`config.mk`:
```
export PLATFORM = asap7
export DESIGN_NAME = dunc16_sequencer
export DESIGN_NICKNAME = d
export VERILOG_FILES = /design/src/rtl/dunc16_sequencer.sv
export SDC_FILE = /design/constraint.sdc
export NUM_CORES = 1
export LEC_CHECK = 0
export BUFFER_PORTS_ARGS = -buffer_cell BUFx2_ASAP7_75t_R
export CORE_MARGIN = 1
export CORE_UTILIZATION = 41
export CORNER = BC
export DETAILED_ROUTE_END_ITERATION = 10
export PLACE_DENSITY = 0.72
export SYNTH_ARGS = -nofsm -noshare
export SYNTH_HDL_FRONTEND = slang
export SYNTH_SLANG_ARGS = --single-unit
```
`constraint.sdc`:
```
# times in ps, capacitances in fF
create_clock -name CLK -period 170 [get_ports CLK]
set_clock_uncertainty 5 [all_clocks]
set_input_delay 17 -clock CLK [delete_from_list [all_inputs] [get_ports CLK]]
set_output_delay 17 -clock CLK [all_outputs]
set_load 1 [all_outputs]
```
`src/rtl/dunc16_sequencer.sv`:
```
// DUNC16 control sequencer: HALT plus FETCH/EXECUTE major cycles of four phases,
// decoding register-load strobes and memory requests from state, IR and AN.
module dunc16_sequencer (
  input  logic       CLK,
  input  logic       RESET_N,
  input  logic       RUN,
  input  logic [3:0] IR,
  input  logic       AN,
  input  logic       AZ,
  input  logic       MEM_RDY,
  output logic       T0,
  output logic       T1,
  output logic       T2,
  output logic       T3,
  output logic       FETCH,
  output logic       EXECUTE,
  output logic       EN_MA,
  output logic       EN_MD,
  output logic       EN_PC,
  output logic       EN_AC,
  output logic       EN_IR,
  output logic       EN_LINK,
  output logic       MA_SEL,
  output logic       PC_SEL,
  output logic       AC_SEL,
  output logic       MEM_RD,
  output logic       MEM_WR,
  output logic       HALTED
);

  typedef enum logic [3:0] {
    S_HALT, S_F0, S_F1, S_F2, S_F3, S_E0, S_E1, S_E2, S_E3
  } state_e;

  typedef enum logic [3:0] {
    OP_LDA = 4'h0, OP_STA = 4'h1, OP_ADD = 4'h2, OP_BAN = 4'h3,
    OP_JMP = 4'h4, OP_BL  = 4'h5, OP_HLT = 4'hF
  } op_e;

  state_e state_q, state_d;
  logic   mem_op;
  logic   unused_az;

  // AZ is part of the datapath interface but no current opcode branches on it.
  assign unused_az = AZ;
  assign mem_op    = (IR == OP_LDA) || (IR == OP_ADD) || (IR == OP_STA);

  always_ff @(posedge CLK or negedge RESET_N) begin
    if (!RESET_N) state_q <= S_HALT;
    else          state_q <= state_d;
  end

  always_comb begin
    state_d = state_q;
    case (state_q)
      S_HALT:  if (RUN) state_d = S_F0;
      S_F0:    state_d = S_F1;
      S_F1:    if (MEM_RDY) state_d = S_F2;
      S_F2:    state_d = S_F3;
      S_F3:    state_d = S_E0;
      S_E0:    state_d = (IR == OP_HLT) ? S_HALT : S_E1;
      S_E1:    if (MEM_RDY || !mem_op) state_d = S_E2;
      S_E2:    state_d = S_E3;
      S_E3:    state_d = S_F0;
      default: state_d = S_HALT;
    endcase
  end

  always_comb begin
    HALTED  = 1'b0;
    T0      = 1'b0;
    T1      = 1'b0;
    T2      = 1'b0;
    T3      = 1'b0;
    FETCH   = 1'b0;
    EXECUTE = 1'b0;
    EN_MA   = 1'b0;
    EN_MD   = 1'b0;
    EN_PC   = 1'b0;
    EN_AC   = 1'b0;
    EN_IR   = 1'b0;
    EN_LINK = 1'b0;
    MA_SEL  = 1'b0;
    PC_SEL  = 1'b0;
    AC_SEL  = 1'b0;
    MEM_RD  = 1'b0;
    MEM_WR  = 1'b0;
    case (state_q)
      S_HALT: HALTED = 1'b1;
      S_F0: begin
        FETCH = 1'b1; T0 = 1'b1;
        EN_MA = 1'b1;
      end
      S_F1: begin
        FETCH = 1'b1; T1 = 1'b1;
        MEM_RD = 1'b1;
      end
      S_F2: begin
        FETCH = 1'b1; T2 = 1'b1;
        EN_MD = 1'b1; EN_PC = 1'b1;
      end
      S_F3: begin
        FETCH = 1'b1; T3 = 1'b1;
        EN_IR = 1'b1; EN_MA = 1'b1; MA_SEL = 1'b1;
      end
      S_E0: begin
        EXECUTE = 1'b1; T0 = 1'b1;
        if ((IR == OP_JMP) || ((IR == OP_BAN) && AN)) begin
          EN_PC  = 1'b1;
          PC_SEL = 1'b1;
        end
        if (IR == OP_BL) EN_LINK = 1'b1;
      end
      S_E1: begin
        EXECUTE = 1'b1; T1 = 1'b1;
        MEM_RD  = (IR == OP_LDA) || (IR == OP_ADD);
        MEM_WR  = (IR == OP_STA);
        if (IR == OP_BL) begin
          EN_PC  = 1'b1;
          PC_SEL = 1'b1;
        end
      end
      S_E2: begin
        EXECUTE = 1'b1; T2 = 1'b1;
        EN_MD   = (IR == OP_LDA) || (IR == OP_ADD);
      end
      S_E3: begin
        EXECUTE = 1'b1; T3 = 1'b1;
        EN_AC   = (IR == OP_LDA) || (IR == OP_ADD);
        AC_SEL  = (IR == OP_ADD);
      end
      default: HALTED = 1'b0;
    endcase
  end

endmodule
```
`asap7_excerpts/config.mk`:
```
# From asap7/config.mk (excerpt)
# A value set with ?= is a default, which the design's own settings replace.
export DONT_USE_CELLS          = *x1p*_ASAP7* *xp*_ASAP7*
export DONT_USE_CELLS          += SDF* ICG*
export IO_PLACER_H             ?= M4
export IO_PLACER_V             ?= M5
export PLACE_DENSITY ?= 0.60
export MIN_ROUTING_LAYER       ?= M2
export MIN_CLK_ROUTING_LAYER   ?= M4
export MAX_ROUTING_LAYER       ?= M7
```
`asap7_excerpts/tech.lef`:
```
# From asap7/lef/asap7_tech_1x_201209.lef (excerpt)
LAYER M1
  TYPE ROUTING ;
  DIRECTION VERTICAL ;
  PITCH 0.036 ;
  WIDTH 0.018 ;
END M1
LAYER M2
  TYPE ROUTING ;
  DIRECTION HORIZONTAL ;
  WIDTH 0.018 ;
  PITCH 0.045 0.036 ;
END M2
LAYER M3
  TYPE ROUTING ;
  DIRECTION VERTICAL ;
  PITCH 0.036 ;
  WIDTH 0.018 ;
END M3
LAYER M4
  TYPE ROUTING ;
  DIRECTION HORIZONTAL ;
  PITCH 0.048 ;
  WIDTH 0.024 ;
END M4
LAYER M5
  TYPE ROUTING ;
  DIRECTION VERTICAL ;
  PITCH 0.048 ;
  WIDTH 0.024 ;
END M5
LAYER M6
  TYPE ROUTING ;
  DIRECTION HORIZONTAL ;
  PITCH 0.064 ;
  WIDTH 0.032 ;
END M6
LAYER M7
  TYPE ROUTING ;
  DIRECTION VERTICAL ;
  PITCH 0.064 ;
  WIDTH 0.032 ;
  TYPE ROUTING ;
  DIRECTION VERTICAL ;
END M7
# From asap7/lef/asap7sc7p5t_28_R_1x_220121a.lef (excerpt)
SITE asap7sc7p5t
  CLASS CORE ;
  SIZE 0.054 BY 0.270 ;
END asap7sc7p5t
```
`asap7_excerpts/setRC.tcl`:
```
# From asap7/setRC.tcl (excerpt)
# Resistance in kohm and capacitance in fF, per um of wire. Final timing uses extracted values instead.
set_layer_rc -layer M2 -resistance 4.62311E-02 -capacitance 1.84542E-01
set_layer_rc -layer M3 -resistance 3.63251E-02 -capacitance 1.53955E-01
set_layer_rc -layer M4 -resistance 2.03083E-02 -capacitance 1.89434E-01
set_layer_rc -layer M5 -resistance 1.93005E-02 -capacitance 1.71593E-01
set_layer_rc -layer M6 -resistance 1.18619E-02 -capacitance 1.76146E-01
set_layer_rc -layer M7 -resistance 1.25311E-02 -capacitance 1.47030E-01
set_wire_rc -signal -resistance 3.23151E-02 -capacitance 1.73323E-01
set_wire_rc -clock -resistance 5.13971E-02 -capacitance 1.44549E-01
```
`asap7_excerpts/cells.lib`:
```
/* An excerpt, not the whole library; the values are those that the flow read. Cells: for some kinds
   of gate, the type with the most instances after synthesis of the first run. It also covers part
   of the worst setup path after synthesis of the first run. Delay tables are given for some arcs of
   that path. The other tables are samples, cut to their first index points. Units and nominal
   conditions, the same in each file, are given once. Other cells, attributes and tables are
   omitted. */
/* asap7/lib/NLDM/asap7sc7p5t_INVBUF_RVT_FF_nldm_220122.lib.gz */
library (asap7sc7p5t_INVBUF_RVT_FF_nldm_211120) {
  delay_model : table_lookup;
  capacitive_load_unit (1,ff);
  leakage_power_unit : "1pW";
  time_unit : "1ps";
  voltage_unit : "1V";
  input_threshold_pct_fall : 50;
  input_threshold_pct_rise : 50;
  nom_temperature : 0;
  nom_voltage : 0.77;
  output_threshold_pct_fall : 50;
  output_threshold_pct_rise : 50;
  slew_lower_threshold_pct_fall : 10;
  slew_lower_threshold_pct_rise : 10;
  slew_upper_threshold_pct_fall : 90;
  slew_upper_threshold_pct_rise : 90;
  operating_conditions (PVT_0P77V_0C) {
    process : 1;
    temperature : 0;
    voltage : 0.77;
  }
  lu_table_template (delay_template_7x7_x1) {
    variable_1 : input_net_transition;
    variable_2 : total_output_net_capacitance;
  }
  cell (INVx1_ASAP7_75t_R) {
    area : 0.04374;
    leakage_power () {
      value : 32.6162;
    }
    pin (Y) {
      direction : output;
      function : "!A";
      timing () {
        related_pin : "A";
        timing_sense : negative_unate;
        timing_type : combinational;
        cell_rise (delay_template_7x7_x1) {
          index_1 ("5, 10, 20, 40, 80, 160, 320");
          index_2 ("0.72, 1.44, 2.88, 5.76, 11.52, 23.04, 46.08");
          values ( \
            "5.14806, 7.10554, 10.9386, 18.4988, 33.611, 63.8098, 124.057", \
            "6.61307, 8.77241, 12.5882, 20.1878, 35.2695, 65.3812, 125.717", \
            "8.68634, 11.5546, 16.0743, 23.6779, 38.7117, 68.7532, 129.057", \
            "11.5826, 15.3862, 21.4407, 30.6086, 45.8807, 76.0423, 136.01", \
            "15.5679, 20.7902, 28.861, 41.2033, 59.6935, 89.9615, 149.886", \
            "21.3729, 28.3053, 39.0587, 55.8996, 80.5968, 117.616, 178.899", \
            "30.1036, 39.2435, 53.6985, 75.924, 109.691, 159.007, 233.942" \
          );
        }
      }
    }
    pin (A) {
      direction : input;
      capacitance : 0.683716;
    }
  }
}
/* asap7/lib/NLDM/asap7sc7p5t_SIMPLE_RVT_FF_nldm_211120.lib.gz */
library (asap7sc7p5t_SIMPLE_RVT_FF_nldm_250407) {
  lu_table_template (delay_template_7x7) {
    variable_1 : input_net_transition;
    variable_2 : total_output_net_capacitance;
  }
  power_lut_template (power_template_7x7) {
    variable_1 : input_transition_time;
    variable_2 : total_output_net_capacitance;
  }
  cell (AND3x1_ASAP7_75t_R) {
    area : 0.08748;
    cell_leakage_power : 64.4823;
    leakage_power () {
      value : 64.4823;
    }
    pin (Y) {
      direction : output;
      function : "(A * B * C)";
      timing () {
        related_pin : "C";
        timing_sense : positive_unate;
        timing_type : combinational;
        cell_rise (delay_template_7x7) {
          index_1 ("5, 10, 20, 40, 80, 160, 320");
          index_2 ("0.72, 1.44, 2.88, 5.76, 11.52, 23.04, 46.08");
          values ( \
            "17.1344, 19.7394, 24.1915, 32.1907, 47.435, 77.6336, 137.918", \
            "17.804, 20.4043, 24.8589, 32.8505, 48.1122, 78.3154, 138.603", \
            "19.0026, 21.6116, 26.0782, 34.0846, 49.3432, 79.5548, 139.834", \
            "20.7297, 23.4116, 27.9541, 36.0842, 51.4143, 81.6178, 141.896", \
            "23.4045, 26.1564, 30.7353, 38.9204, 54.353, 84.6764, 144.965", \
            "27.0181, 29.9648, 34.7576, 43.1155, 58.604, 88.9535, 149.403", \
            "31.4445, 34.7351, 39.9432, 48.6956, 64.5387, 95.1238, 155.654" \
          );
        }
      }
      internal_power () {
        related_pin : "C";
        rise_power (power_template_7x7) {
          index_1 ("5, 10");
          index_2 ("0.72, 1.44");
          values ( \
            "0.362125, 0.371959", \
            "0.351447, 0.361175" \
          );
        }
      }
    }
    pin (A) {
      direction : input;
      capacitance : 0.653322;
    }
    pin (B) {
      direction : input;
      capacitance : 0.612447;
    }
    pin (C) {
      direction : input;
      capacitance : 0.645417;
    }
  }
}
/* asap7/lib/NLDM/asap7sc7p5t_SEQ_RVT_FF_nldm_220123.lib */
library (asap7sc7p5t_SEQ_RVT_FF_nldm_220123) {
  lu_table_template (delay_template_7x7) {
    variable_1 : input_net_transition;
    variable_2 : total_output_net_capacitance;
  }
  power_lut_template (passive_power_template_7x1) {
    variable_1 : input_transition_time;
  }
  cell (DFFASRHQNx1_ASAP7_75t_R) {
    area : 0.37908;
    leakage_power () {
      value : 190.671;
    }
    pin (QN) {
      direction : output;
      function : "IQN";
      timing () {
        related_pin : "CLK";
        timing_sense : non_unate;
        timing_type : rising_edge;
        cell_fall (delay_template_7x7) {
          index_1 ("5, 10, 20, 40, 80, 160, 320");
          index_2 ("0.72, 1.44, 2.88, 5.76, 11.52, 23.04, 46.08");
          values ( \
            "36.5224, 40.4407, 46.7566, 56.3899, 71.9257, 99.6584, 153.253", \
            "38.0546, 41.9779, 48.2945, 57.9249, 73.4601, 101.169, 154.744", \
            "40.8568, 44.7739, 51.0991, 60.73, 76.2625, 103.966, 157.508", \
            "45.0069, 48.9207, 55.2367, 64.8754, 80.4174, 108.155, 161.747", \
            "50.5199, 54.4289, 60.7485, 70.3828, 85.9414, 113.695, 167.257", \
            "57.7569, 61.6462, 67.9493, 77.5765, 93.1119, 120.851, 174.49", \
            "66.8251, 70.6945, 76.9778, 86.5942, 102.135, 129.85, 183.41" \
          );
        }
      }
    }
    pin (CLK) {
      direction : input;
      capacitance : 0.503152;
      internal_power () {
        when : "(!D * !RESETN * !SETN * !QN)";
        rise_power (passive_power_template_7x1) {
          index_1 ("5, 10, 20");
          values ( \
            "0.3345, 0.32966, 0.324972" \
          );
        }
      }
    }
    pin (D) {
      direction : input;
      capacitance : 0.623429;
    }
    pin (RESETN) {
      direction : input;
      capacitance : 0.802909;
    }
    pin (SETN) {
      direction : input;
      capacitance : 1.16446;
    }
    ff (IQN,IQNN) {
      clear : "!SETN";
      clocked_on : "CLK";
      next_state : "!D";
      preset : "!RESETN";
    }
  }
}
```
==> Word level (Yosys, flattened, before mapping) <==
Index checks and enable logic that the tools add are counted.
{ "word_totals": {"wordCells": 58, "output_inout_bits": 18, "ff_bits": 4, "in_bits": 10} }
{ "op_classes": {"reduce_logical": 16, "muxes": 24, "eq_ne": 17} }
{ "ops": {"columns": ["operator", "count"], "rows": [
  ["one-hot mux 4 bit (9 select lines)", 1],
  ["== test 4 x 3 -> 1 bit, second input constant", 6],
  ["== test 4 x 2 -> 1 bit, second input constant", 4],
  ["2-to-1 mux 1 bit", 15],
  ["2-to-1 mux 4 bit", 3],
  ["OR reduction 2 bit", 5],
  ["== test 4 x 1 -> 1 bit, second input constant", 2],
  ["== test 4 bit, second input constant", 2],
  ["zero test 4 bit", 2],
  ["OR reduction 4 bit", 2],
  ["inequality test 2 bit, second input constant", 3],
  ["one-hot mux 1 bit (2 select lines)", 3],
  ["logical OR 1 bit", 4],
  ["2-to-1 mux 3 bit", 1],
  ["one-hot mux 1 bit (3 select lines)", 1],
  ["AND reduction 3 bit", 1],
  ["logical AND 1 bit", 1],
  ["zero test 1 bit", 1]
]} }

==> Logic depth before layout (Yosys ltp) <==
Gate-level depths: netlist of the first run.
{ "logic_depth": {"depth_word": 7, "ltp_mapped": 5, "mapped_depth_nobuf": 4} }

==> Least setup slack after synthesis of the first run <==
No wires, ideal clock.
{ "synth_path": {"kind": "reg2out", "from": "register state_q[3]", "to": "output AC_SEL", "required_ps": 148.0, "stages_incl_launch_ff": 6, "arrival_time_ps": 128.4, "n_path_buf": 1, "slack_ps": 19.6, "cell_sequence": "DFFASRHQNx1 > BUFx6f > INVx1 > AND2x2 > AND3x1 > AND3x2"} }
{ "synth_via": {"elab_chain_cells": 2} }
{ "synth_lines": {"columns": ["item", "line", "rtl"], "rows": [
  ["from (decl)", "40", "state_e state_q, state_d;"],
  ["from (signal assigned)", "50", "else state_q <= state_d;"],
  ["== test 4 bit", "88", "case (state_q)"],
  ["2-to-1 mux 1 bit", "88", null],
  ["to (decl)", "25", "output logic AC_SEL,"]
]} }
No other way between the ends.

==> Worst setup path in the final report of the first run <==
{ "layout_path": {"from": "register state_q[0]", "to": "output EN_PC"} }
{ "layout_via": {"elab_chain_cells": 2, "elab_cells_between_ends": 4} }
{ "layout_lines": {"columns": ["item", "line", "rtl"], "rows": [
  ["== test 4 x 3 -> 1 bit / == test 4 x 2 -> 1 bit (equally long branches)", "88", null],
  ["one-hot mux 1 bit (3 select lines) *", "88", null],
  ["to (decl)", "19", "output logic EN_PC,"]
]} }
Every way passes the cells marked *; elsewhere a longest branch is shown, timed or not.

==> Use of the excerpt's cells after synthesis of the first run <==
{ "synth_cell_usage": {"columns": ["cell_type", "count", "area_um2"], "rows": [
  ["AND3x1", 10, 0.875],
  ["INVx1", 9, 0.394],
  ["DFFASRHQNx1", 4, 1.516],
  ["other types (22)", 46, 4.680],
  ["all cells", 69, 7.465]
]} }

==> Cell delays on the worst setup path before layout of the first run <==
No wires, ideal clock.
{ "synth_launch": {"kind": "reg2out", "launch_clock_arrival_ps": 0.0} }
{ "synth_path_arcs": {"columns": ["cell_type", "pins", "edges", "input_transition_ps", "output_load_fF", "arc_delay_ps", "t_out_ps"], "rows": [
  ["DFFASRHQNx1", "CLK -> QN", "rise -> fall", 0.0, 1.98, 41.3, 41.3],
  ["BUFx6f", "A -> Y", "fall -> fall", 22.0, 6.35, 18.8, 60.1],
  ["INVx1", "A -> Y", "fall -> rise", 9.2, 1.86, 9.6, 69.7],
  ["AND2x2", "A -> Y", "rise -> rise", 13.5, 1.22, 15.9, 85.6],
  ["AND3x1", "C -> Y", "rise -> rise", 8.1, 1.85, 21.4, 107.0],
  ["AND3x2", "C -> Y", "rise -> rise", 15.8, 1.00, 21.4, 128.4]
]} }
{ "synth_path_end": {"arrival_time_ps": 128.4, "required_ps": 148.0, "slack_ps": 19.6} }

==> results.toml, run 1 <==
[run_status]
status = "finished with violations"
violated_checks = "setup timing"

[flow_run]
maxCapViolations = 0

[logic_synthesis]
synth-adder-area-share_pct = 0
synth-warning-count = 1
dominant_combinational_cell_family_by_area_after_synthesis = "simple AND/OR/NAND/NOR gates"
synth_cells = 69
syn_avg_cell_area_um2 = 0.1082
simple_gate_share_of_the_synthesized_area_pct = 44.92
synth_xor_area_share_pct = 4.297
post_synth_main_area_contributors = "DFFASRHQNx1_ASAP7_75t_R, AND3x1_ASAP7_75t_R, AND2x2_ASAP7_75t_R, BUFx6f_ASAP7_75t_R, INVx1_ASAP7_75t_R"
proportion_of_synthesized_chip_area_in_sequential_cells_pct = 20.31
synth_compound_gate_area_share_pct = 13.28
ys_types = 25
yosysTopAreaCell = "DFFASRHQNx1_ASAP7_75t_R"
synth_seq_cells = 4
yosys.area.top_type_share_pct = 20.31
synth_area_um2 = 7.465

[placement]
place.detailed.instances = 128
place_area_um2 = 10.22
globalplace.congestion = 0.4914
placement.io_buffers = 26
pre_cts_ws_ps = 1.463
dp_hpwl_um = 132.1

[setup_path]
source_of_the_worst_register_to_register_timing_path = "state_q[0]"
worst_path_max_delay_cell = "DFFASRHQNx1_ASAP7_75t_R"
worst_r2r_endpoint = "state_q[0]"
critPathLaunchType = "register"
cp_slowest_stage_delay_ps = 51
worstSetupPathType = "register to output pin"
cpLargestDelayFamily = "simple AND/OR/NAND/NOR gates"
worst_r2r_path_depth = 5
cells_along_the_critical_path = "INVx1, AND3x1, AND2x2, OR3x2, BUFx2"
count_of_buffer_and_inverter_cells_on_the_critical_path = 2
worst_ep_required_time_ps = 148
critPathMaxFanout = 5
ff2ff_setup_slack_ps = 14
cp-end-kind = "output pin"
timing.critical_path.arrival_ps = 165
critical_path_cell_count = 5

[detailed_routing]
drt-wirelength-per-cell_um = 1.190
drc = 0
detailedRoute.firstIterationViolations = 21
drt.antenna.violating_nets = 0
drt-total-wl_um = 163
drt_first_pass_iters = 2
viasPerCell = 5.255
detailroute.via_count = 720

[sta]
report.final.setup_viol = 10
setup_slack_of_the_critical_path_after_layout_ps = -16.68
worstMarginPinSlew_ps = 34.35
timing.hold.ws_ps = 3.019
timing.setup.tns_ps = -95.29
max_freq_mhz = 5357
finalCritPeriodShare_pct = 109.8
final_number_of_max_transition_violations = 0
slew_headroom_pct = 89.27
final-hold-violation-count = 0
rsz_0062_raised_after_global_routing = "yes"
final_period_minus_worst_setup_slack_ps = 186.7

[clock_network]
cts_tree = "built"
clk_root_buffer_cell = "BUFx2_ASAP7_75t_R"
clock_sink_count = 4
cts_made_buffers = 3
ctsLongestPathBuffers = 2
clock_latency_ps = 26
clk_pin_slew_ps = 8
clock_tree.htree_level_count = 1

[floorplanning]
chipWidth_um = 6.266
die_footprint_um2 = 39.26
floorplan.rows = 15
chipHeight_um = 6.266
initial_utilization_pct = 43.76
io_pins = 28
design.core.area_um2 = 17.06

[power_and_ir_drop]
max-vdd-ir-drop_uv = 12410
power_leakage_nw = 8.132
power_density_nw_per_um2 = 48380

[grt]
grt_overflow_total = 0
first_pass_grt_wire_length_um = 263
maximum_number_of_pins_on_one_net_before_global_route_repair = 11
grt_util_all_layers_pct = 5.456
first_global_vias = 681

[finish]
largestRegisters = "state_q x4"
stdcell_area_um2 = 11.78
area_growth_pct = 57.81
final_net_count = 119
largest_register_ffs = 4
antenna_cells = 0
top_register = "state_q"
layout.cells.non_filler = 137
fraction_of_layout_cells_with_a_size_suffix_above_1_pct = 63.55

[hold_path]
hold_crit_path_type = "input port to asynchronous set/reset pin"
-- worst reg2reg max path: stages, from the launching register on --
cell and delay [ps]:
DFFASRHQNx1_ASAP7_75t_R 51, BUFx3_ASAP7_75t_R 20, AND3x1_ASAP7_75t_R 15, BUFx3_ASAP7_75t_R 16, OA211x2_ASAP7_75t_R 28, NOR2x1_ASAP7_75t_R 8
-- placed cells by master (no fill, tap or decap), types with 2 or more instances in the layout --
cell,n
AND2x2_ASAP7_75t_R,4
AND2x4_ASAP7_75t_R,4
AND3x1_ASAP7_75t_R,9
AND4x2_ASAP7_75t_R,2
AO21x1_ASAP7_75t_R,3
BUFx2_ASAP7_75t_R,22
BUFx3_ASAP7_75t_R,15
BUFx6f_ASAP7_75t_R,5
DFFASRHQNx1_ASAP7_75t_R,4
INVx1_ASAP7_75t_R,8
NAND2x1_ASAP7_75t_R,2
NOR2x1_ASAP7_75t_R,2
OA211x2_ASAP7_75t_R,3
OA21x2_ASAP7_75t_R,2
OR2x2_ASAP7_75t_R,2
OR3x1_ASAP7_75t_R,4
TIEHIx1_ASAP7_75t_R,4
-- per-stage QoR --
stage / util, % / total power [mW]
2_1_floorplan: - / 0.3649
3_3_place_gp: 59.91 / 0.4525
3_5_place_dp: 59.91 / 0.4542
4_1_cts: 65.90 / 0.5477
5_1_grt: 69.06 / 0.5917
6_report: 69.06 / 0.5699
-- worst max-delay path by stage --
stage	from	end	slack [ps]
6_report	state_q[0]	EN_PC	-17
3_5_place_dp	state_q[0]	EN_PC	1
2_1_floorplan	state_q[3]	AC_SEL	20
5_1_grt	state_q[0]	EN_PC	-23
4_1_cts	state_q[0]	EN_PC	-15
3_3_place_gp	state_q[0]	EN_PC	3
-- repair_timing --
action / in CTS / in global routing
pin swaps: 4 / 1
gates resized for setup: 9 / 12
setup buffers: 4 / 0
endpoints found under the setup margin: 13 / 14
endpoints found under the hold margin: 4 / 0
hold buffers: 2 / 0
-- power breakdown --
group          internal [mW]  total, mW  switching [mW]  leakage, nW
logic                  0.279      0.462           0.183         7.55
clock network         0.0232     0.0380          0.0148        0.130
registers             0.0563     0.0699          0.0136        0.448
-- routing by layer --
metal / GRT usage, % / vias to the layer above / routed length (µm)
M5: 3.408 / 0 / 11
M6: 0 / 0 / 0
M7: 0 / - / 0
M4: 3.555 / 13 / 24
M3: 10.54 / 50 / 78
M2: 9.534 / 358 / 48
M1: - / 299 / -
-- synthesized netlist by cell type --
cell	count
AND3x2_ASAP7_75t_R	1
XOR2x2_ASAP7_75t_R	1
AOI211x1_ASAP7_75t_R	1
OR4x2_ASAP7_75t_R	1
BUFx3_ASAP7_75t_R	2
OR2x2_ASAP7_75t_R	2
OR3x2_ASAP7_75t_R	1
OA211x2_ASAP7_75t_R	3
BUFx2_ASAP7_75t_R	2
DFFASRHQNx1_ASAP7_75t_R	4
AND3x1_ASAP7_75t_R	10
OR3x1_ASAP7_75t_R	4
XNOR2x2_ASAP7_75t_R	1
AND2x2_ASAP7_75t_R	8
AND4x1_ASAP7_75t_R	1
INVx1_ASAP7_75t_R	9
TIEHIx1_ASAP7_75t_R	1
AO21x1_ASAP7_75t_R	3
NAND2x1_ASAP7_75t_R	3
AND4x2_ASAP7_75t_R	2
INVx4_ASAP7_75t_R	1
OA21x2_ASAP7_75t_R	2
NOR3x1_ASAP7_75t_R	1
BUFx6f_ASAP7_75t_R	3
NOR2x1_ASAP7_75t_R	2
-- layout make-up --
| cell class | count | area [µm²] |
|---|---|---|
| repair buffers | 39 | 3.426 |
| tie cells | 4 | 0.1750 |
| well taps | 30 | 0.8748 |
| clock buffers | 3 | 0.2187 |
| inverters | 10 | 0.4957 |
| flip-flops and latches | 4 | 1.516 |
| fillers | 101 | 5.278 |
| multi-input cells | 47 | 5.074 |
-- cells by family after synthesis --
logic type                count (synthesis)
AOI/OAI and AO/OA                         9
xor gates and xnor gates                  2
buffers and inverters                    17
DFF                                       4
other                                     1
and+or+nand+nor                          36
Power figures use the tool's default switching activity.
==> run 2: changes to the inputs <==
Settings changed: CORE_UTILIZATION 41 to 29, GPL_TIMING_DRIVEN from default to 0, PLACE_DENSITY 0.72 to default, SKIP_LAST_GASP from default to 1.
==> results.toml, run 2 (synthesized netlist as in run 1, its figures left out) <==
[finish]
final_net_count = 121
layout.filler_cells = 170
stdcell_area_um2 = 12.32
layout_commonest_cell = "BUFx2_ASAP7_75t_R"
top_register = "state_q"
largestRegisters = "state_q x4"
fraction_of_layout_cells_with_a_size_suffix_above_1_pct = 67.89
layout.cells.most_common_list = "BUFx2_ASAP7_75t_R, BUFx3_ASAP7_75t_R, BUFx6f_ASAP7_75t_R, AND3x1_ASAP7_75t_R"
layout.cells.non_filler = 145
largest_register_ffs = 4
antenna_cells = 0
area_growth_pct = 65.04

[power_and_ir_drop]
power_leakage_nw = 8.723
max-vdd-ir-drop_uv = 12930
power_density_nw_per_um2 = 48300

[clock_network]
clk_root_buffer_cell = "BUFx2_ASAP7_75t_R"
cts_made_buffers = 3
ctsLongestPathBuffers = 2
cts_tree = "built"
clock_sink_count = 4
clock_tree.htree_level_count = 1
clk_pin_slew_ps = 7
clock_latency_ps = 25

[grt]
first_global_vias = 743
first_pass_grt_wire_length_um = 322
grt_util_all_layers_pct = 4.980
maximum_number_of_pins_on_one_net_before_global_route_repair = 11
grt_overflow_total = 0

[run_status]
status = "finished with violations"
violated_checks = "setup timing"

[flow_run]
maxCapViolations = 0

[sta]
setup_slack_of_the_critical_path_after_layout_ps = -15.78
final_period_minus_worst_setup_slack_ps = 185.8
max_freq_mhz = 5383
slew_headroom_pct = 90.73
final-hold-violation-count = 0
final_number_of_max_transition_violations = 0
worstMarginPinSlew_ps = 29.65
timing.hold.ws_ps = 4.106
rsz_0062_raised_after_global_routing = "yes"
report.final.setup_viol = 11
finalCritPeriodShare_pct = 109.3

[hold_path]
hold_crit_path_type = "input port to asynchronous set/reset pin"

[detailed_routing]
drc = 0
drt-wirelength-per-cell_um = 1.297
detailedRoute.firstIterationViolations = 0
drt-total-wl_um = 188
viasPerCell = 5.179
detailroute.via_count = 751
drt_first_pass_iters = 1
drt.antenna.violating_nets = 0

[setup_path]
worst_ep_required_time_ps = 148
critPathLaunchType = "register"
source_of_the_worst_register_to_register_timing_path = "state_q[3]"
timing.critical_path.arrival_ps = 164
critPathMaxFanout = 5
worstSetupPathType = "register to output pin"
ff2ff_setup_slack_ps = 17
worst_r2r_endpoint = "state_q[0]"
cp-end-kind = "output pin"
worstSetupStartpoint = "state_q[3]"
worst_r2r_path_depth = 5

[floorplanning]
design.core.area_um2 = 24.41
chipWidth_um = 7.073
io_pins = 28
initial_utilization_pct = 30.59
floorplan.rows = 18
die_footprint_um2 = 50.03
chipHeight_um = 7.073

[placement]
place_area_um2 = 10.54
globalplace.congestion = 0.4970
placement.io_buffers = 26
place.detailed.instances = 134
dp_hpwl_um = 143.8
pre_cts_ws_ps = 0.7547
-- run 2: cell types whose count changed in the layout (fill, tap and decap cells not counted), sizes merged --
cell  previous run  this run
BUF             42        44
-- run 2: per-stage QoR --
stage               utilization [%]  total power [mW]  setup TNS, ps
finish                        50.48            0.5950         -106.6
global route                  50.48            0.6204         -154.1
CTS                           47.85            0.5567         -107.5
detailed placement            43.19            0.4654              0
global placement              43.19            0.4636              0
floorplan                         -            0.3649              0
-- run 2: what timing repair did --
action | 4_1_cts | 5_1_grt
endpoints found under the setup margin | 12 | 14
hold endpoints to repair | 4 | 0
hold buffers | 2 | 0
resized for setup | 18 | 13
setup buffers | 6 | 3
pin swaps | 6 | 4
-- run 2: per-layer routing --
layer	track usage (%)	wire (µm)
M2	9.602	69
M3	9.311	85
M4	3.255	21
M5	2.474	11
M6	0	0
M7	0	0
-- run 2: worst max-delay path: stages (launching register included) --
cell	delay, ps
DFFASRHQNx1_ASAP7_75t_R	44
BUFx6f_ASAP7_75t_R	19
INVx4_ASAP7_75t_R	7
AND2x4_ASAP7_75t_R	14
AND3x4_ASAP7_75t_R	20
AND3x2_ASAP7_75t_R	20
BUFx3_ASAP7_75t_R	12
-- run 2: final cells by class --
| type | count | area [µm²] | share of cell area, % |
|---|---|---|---|
| plain buffers | 4 | 0.5249 | 4.260 |
| clock buffers | 3 | 0.2187 | 1.775 |
| inverters | 10 | 0.5540 | 4.497 |
| multi-input cells | 47 | 5.088 | 41.30 |
| flip-flops and latches | 4 | 1.516 | 12.31 |
| well taps | 36 | 1.050 | 8.521 |
| tie cells | 4 | 0.1750 | 1.420 |
| repair buffers | 37 | 3.193 | 25.92 |
-- run 2: where the power goes --
group          total [mW]  internal, mW  switching, mW
sequential         0.0683        0.0564         0.0119
combinational       0.490         0.297          0.193
clock              0.0367        0.0232         0.0136
-- run 2: worst max-delay path by stage --
stage / cells after the start / to
after floorplan: 5 / AC_SEL
after global placement: 6 / AC_SEL
after detailed placement: 6 / AC_SEL
after CTS: 6 / AC_SEL
after global routing: 6 / AC_SEL
final: 6 / AC_SEL
==> run 3: changes to the inputs <==
Settings changed: ABC_AREA from default to 1.
==> results.toml, run 3 <==
[detailed_routing]
detailroute.via_count = 700
highest_layer = "M5"
drc = 0
m2Wirelength_um = 65
m4_length_um = 18
drt_first_pass_iters = 2
detailedRoute.firstIterationViolations = 18
viasPerCell = 4.487
wl_m3_um = 76
drt-wirelength-per-cell_um = 1.071
drt-total-wl_um = 167
drt.antenna.violating_nets = 0

[logic_synthesis]
ys_types = 24
most_common_cell_in_the_netlist = "INVx1_ASAP7_75t_R"
ys_dominant_reg_cell = "DFFASRHQNx1_ASAP7_75t_R"
synth_cells = 73
yosys.area.top_type_share_pct = 19.81
syn_avg_cell_area_um2 = 0.1048
synth_seq_cells = 4
synth.top_cells.by_count = "INVx1_ASAP7_75t_R, NAND2x1_ASAP7_75t_R, AND2x2_ASAP7_75t_R, NOR2x1_ASAP7_75t_R"
synth-warning-count = 1
synth_area_um2 = 7.654
proportion_of_synthesized_chip_area_in_sequential_cells_pct = 19.81
yosysTopAreaCell = "DFFASRHQNx1_ASAP7_75t_R"
synthArstFlopShare_pct = 100.0
post_synth_main_area_contributors = "DFFASRHQNx1_ASAP7_75t_R, NAND2x1_ASAP7_75t_R, AND2x2_ASAP7_75t_R, NOR2x1_ASAP7_75t_R, INVx1_ASAP7_75t_R"

[placement]
globalplace.congestion = 0.4798
pre_cts_ws_ps = -5.980
placement.io_buffers = 26
place_area_um2 = 10.73
dp_hpwl_um = 138

[floorplanning]
io_pins = 28
chipHeight_um = 7.137
initial_utilization_pct = 31.03
floorplan.rows = 18
design.core.area_um2 = 24.67
chipWidth_um = 7.137
die_footprint_um2 = 50.94

[sta]
worstMarginPinSlew_ps = 41.75
setup_slack_of_the_critical_path_after_layout_ps = -17.73
final_period_minus_worst_setup_slack_ps = 187.7
rsz_0062_raised_after_global_routing = "yes"
max_freq_mhz = 5327
report.final.setup_viol = 14
slew_headroom_pct = 86.95
final-hold-violation-count = 0
finalCritPeriodShare_pct = 110.4
final_number_of_max_transition_violations = 0

[setup_path]
worst_ep_required_time_ps = 148
cp-end-kind = "output pin"
critPathMaxFanout = 7
critPathLaunchType = "register"
timing.critical_path.arrival_ps = 166
worstSetupPathType = "register to output pin"

[grt]
first_pass_grt_wire_length_um = 291
maximum_number_of_pins_on_one_net_before_global_route_repair = 8
grt_util_all_layers_pct = 4.394
first_global_vias = 737
grt_overflow_total = 0

[finish]
top_register = "state_q"
ff_latch_area_um2 = 1.516
layout.filler_cells = 163
antenna_cells = 0
layout_commonest_cell = "BUFx2_ASAP7_75t_R"
final_net_count = 132
multiInputGateArea_um2 = 5.453
largestRegisters = "state_q x4"
largest_register_ffs = 4
layout.cells.most_common_list = "BUFx2_ASAP7_75t_R, BUFx3_ASAP7_75t_R, INVx1_ASAP7_75t_R"
area_growth_pct = 69.53
fraction_of_layout_cells_with_a_size_suffix_above_1_pct = 58.33
stdcell_area_um2 = 12.98

[run_status]
status = "finished with violations"
violated_checks = "setup timing"

[clock_network]
clk_pin_slew_ps = 7
cts_tree = "built"
clock_latency_ps = 25
clock_tree.htree_level_count = 1
cts_made_buffers = 3
clock_sink_count = 4
ctsLongestPathBuffers = 2
clk_root_buffer_cell = "BUFx2_ASAP7_75t_R"

[power_and_ir_drop]
total_power_mw = 0.6095
power_density_nw_per_um2 = 46970
max-vdd-ir-drop_uv = 14580
power_leakage_nw = 8.741

[flow_run]
maxCapViolations = 0

[hold_path]
hold_crit_path_type = "input port to register"
## run 3: changes by cell type in the layout (fill, tap and decap cells not counted), sizes merged, moves of 3 or more
cell | before | now
NAND2 | 3 | 14
INV | 10 | 17
OA211 | 3 | 0
AND3 | 11 | 4
NOR2 | 2 | 7
OR3 | 5 | 0
## run 3: repair_timing
| action | in CTS | in global routing |
|---|---|---|
| pin swaps | 7 | 2 |
| hold buffers | 2 | 0 |
| gates cloned | 0 | 0 |
| endpoints found under the hold margin | 4 | 0 |
| setup endpoints to repair | 14 | 14 |
| gates resized for setup | 9 | 9 |
| setup buffers | 10 | 3 |
## run 3: cell type report
cell class,instances,area share (%)
well taps,36,8.090
repair buffers,41,26.97
plain buffers,2,1.685
tie cells,4,1.348
multi-input cells,49,42.02
inverters,17,6.517
clock buffers,3,1.685
flip-flops and latches,4,11.69
## run 3: worst paths after layout
check	start	to	slack (ps)	depth (start not counted)
min in group asynchronous	RESET_N	state_q[3]	4	3
min	MEM_RDY	state_q[0]	0.4	3
max in group asynchronous	RESET_N	state_q[1]	145	3
max	state_q[0]	T3	-18	6
min reg2reg	state_q[0]	state_q[3]	67	3
max reg2reg	state_q[3]	state_q[0]	-7	9
## run 3: per-layer routing
metal | global-route usage, % | vias to the layer above
M6 | 0 | 0
M5 | 1.691 | 0
M3 | 8.113 | 40
M1 | - | 312
M4 | 1.902 | 11
M7 | 0 | -
M2 | 9.918 | 337
## run 3: cell families (layout without fill, tap and decap cells)
family	count (synthesis)	in the layout	synth area share [%]
simple gates	38	38	50.29
buf+inv	19	63	13.90
compound gates	11	11	15.43
flops	4	4	19.81
other cells	1	4	0.5714
## run 3: per-stage QoR
stage / hold WS, ps / setup TNS [ps] / utilization [%] / std cells
after floorplan: -4.904 / 0 / - / 76
after global placement: 9.349 / -12.73 / 43.50 / 138
after detailed placement: 9.926 / -11.41 / 43.50 / 138
after CTS: 0.8061 / -128.6 / 49.76 / 153
after global routing: 0.9411 / -246.3 / 52.60 / 156
final: 0.4028 / -155.8 / 52.60 / 156
## run 3: worst max-delay path, stage by stage (launching register included)
cell and delay (ps):
DFFASRHQNx1_ASAP7_75t_R 40, BUFx6f_ASAP7_75t_R 19, AND2x2_ASAP7_75t_R 22, NAND2x1_ASAP7_75t_R 16
INVx2_ASAP7_75t_R 11, AO21x1_ASAP7_75t_R 17, BUFx2_ASAP7_75t_R 14
## run 3: where the power goes
part           switching (mW)  leakage (nW)  internal, mW
clock network          0.0136         0.130        0.0232
logic                   0.219          8.16         0.275
registers              0.0197         0.452        0.0588
total                   0.253          8.74         0.357
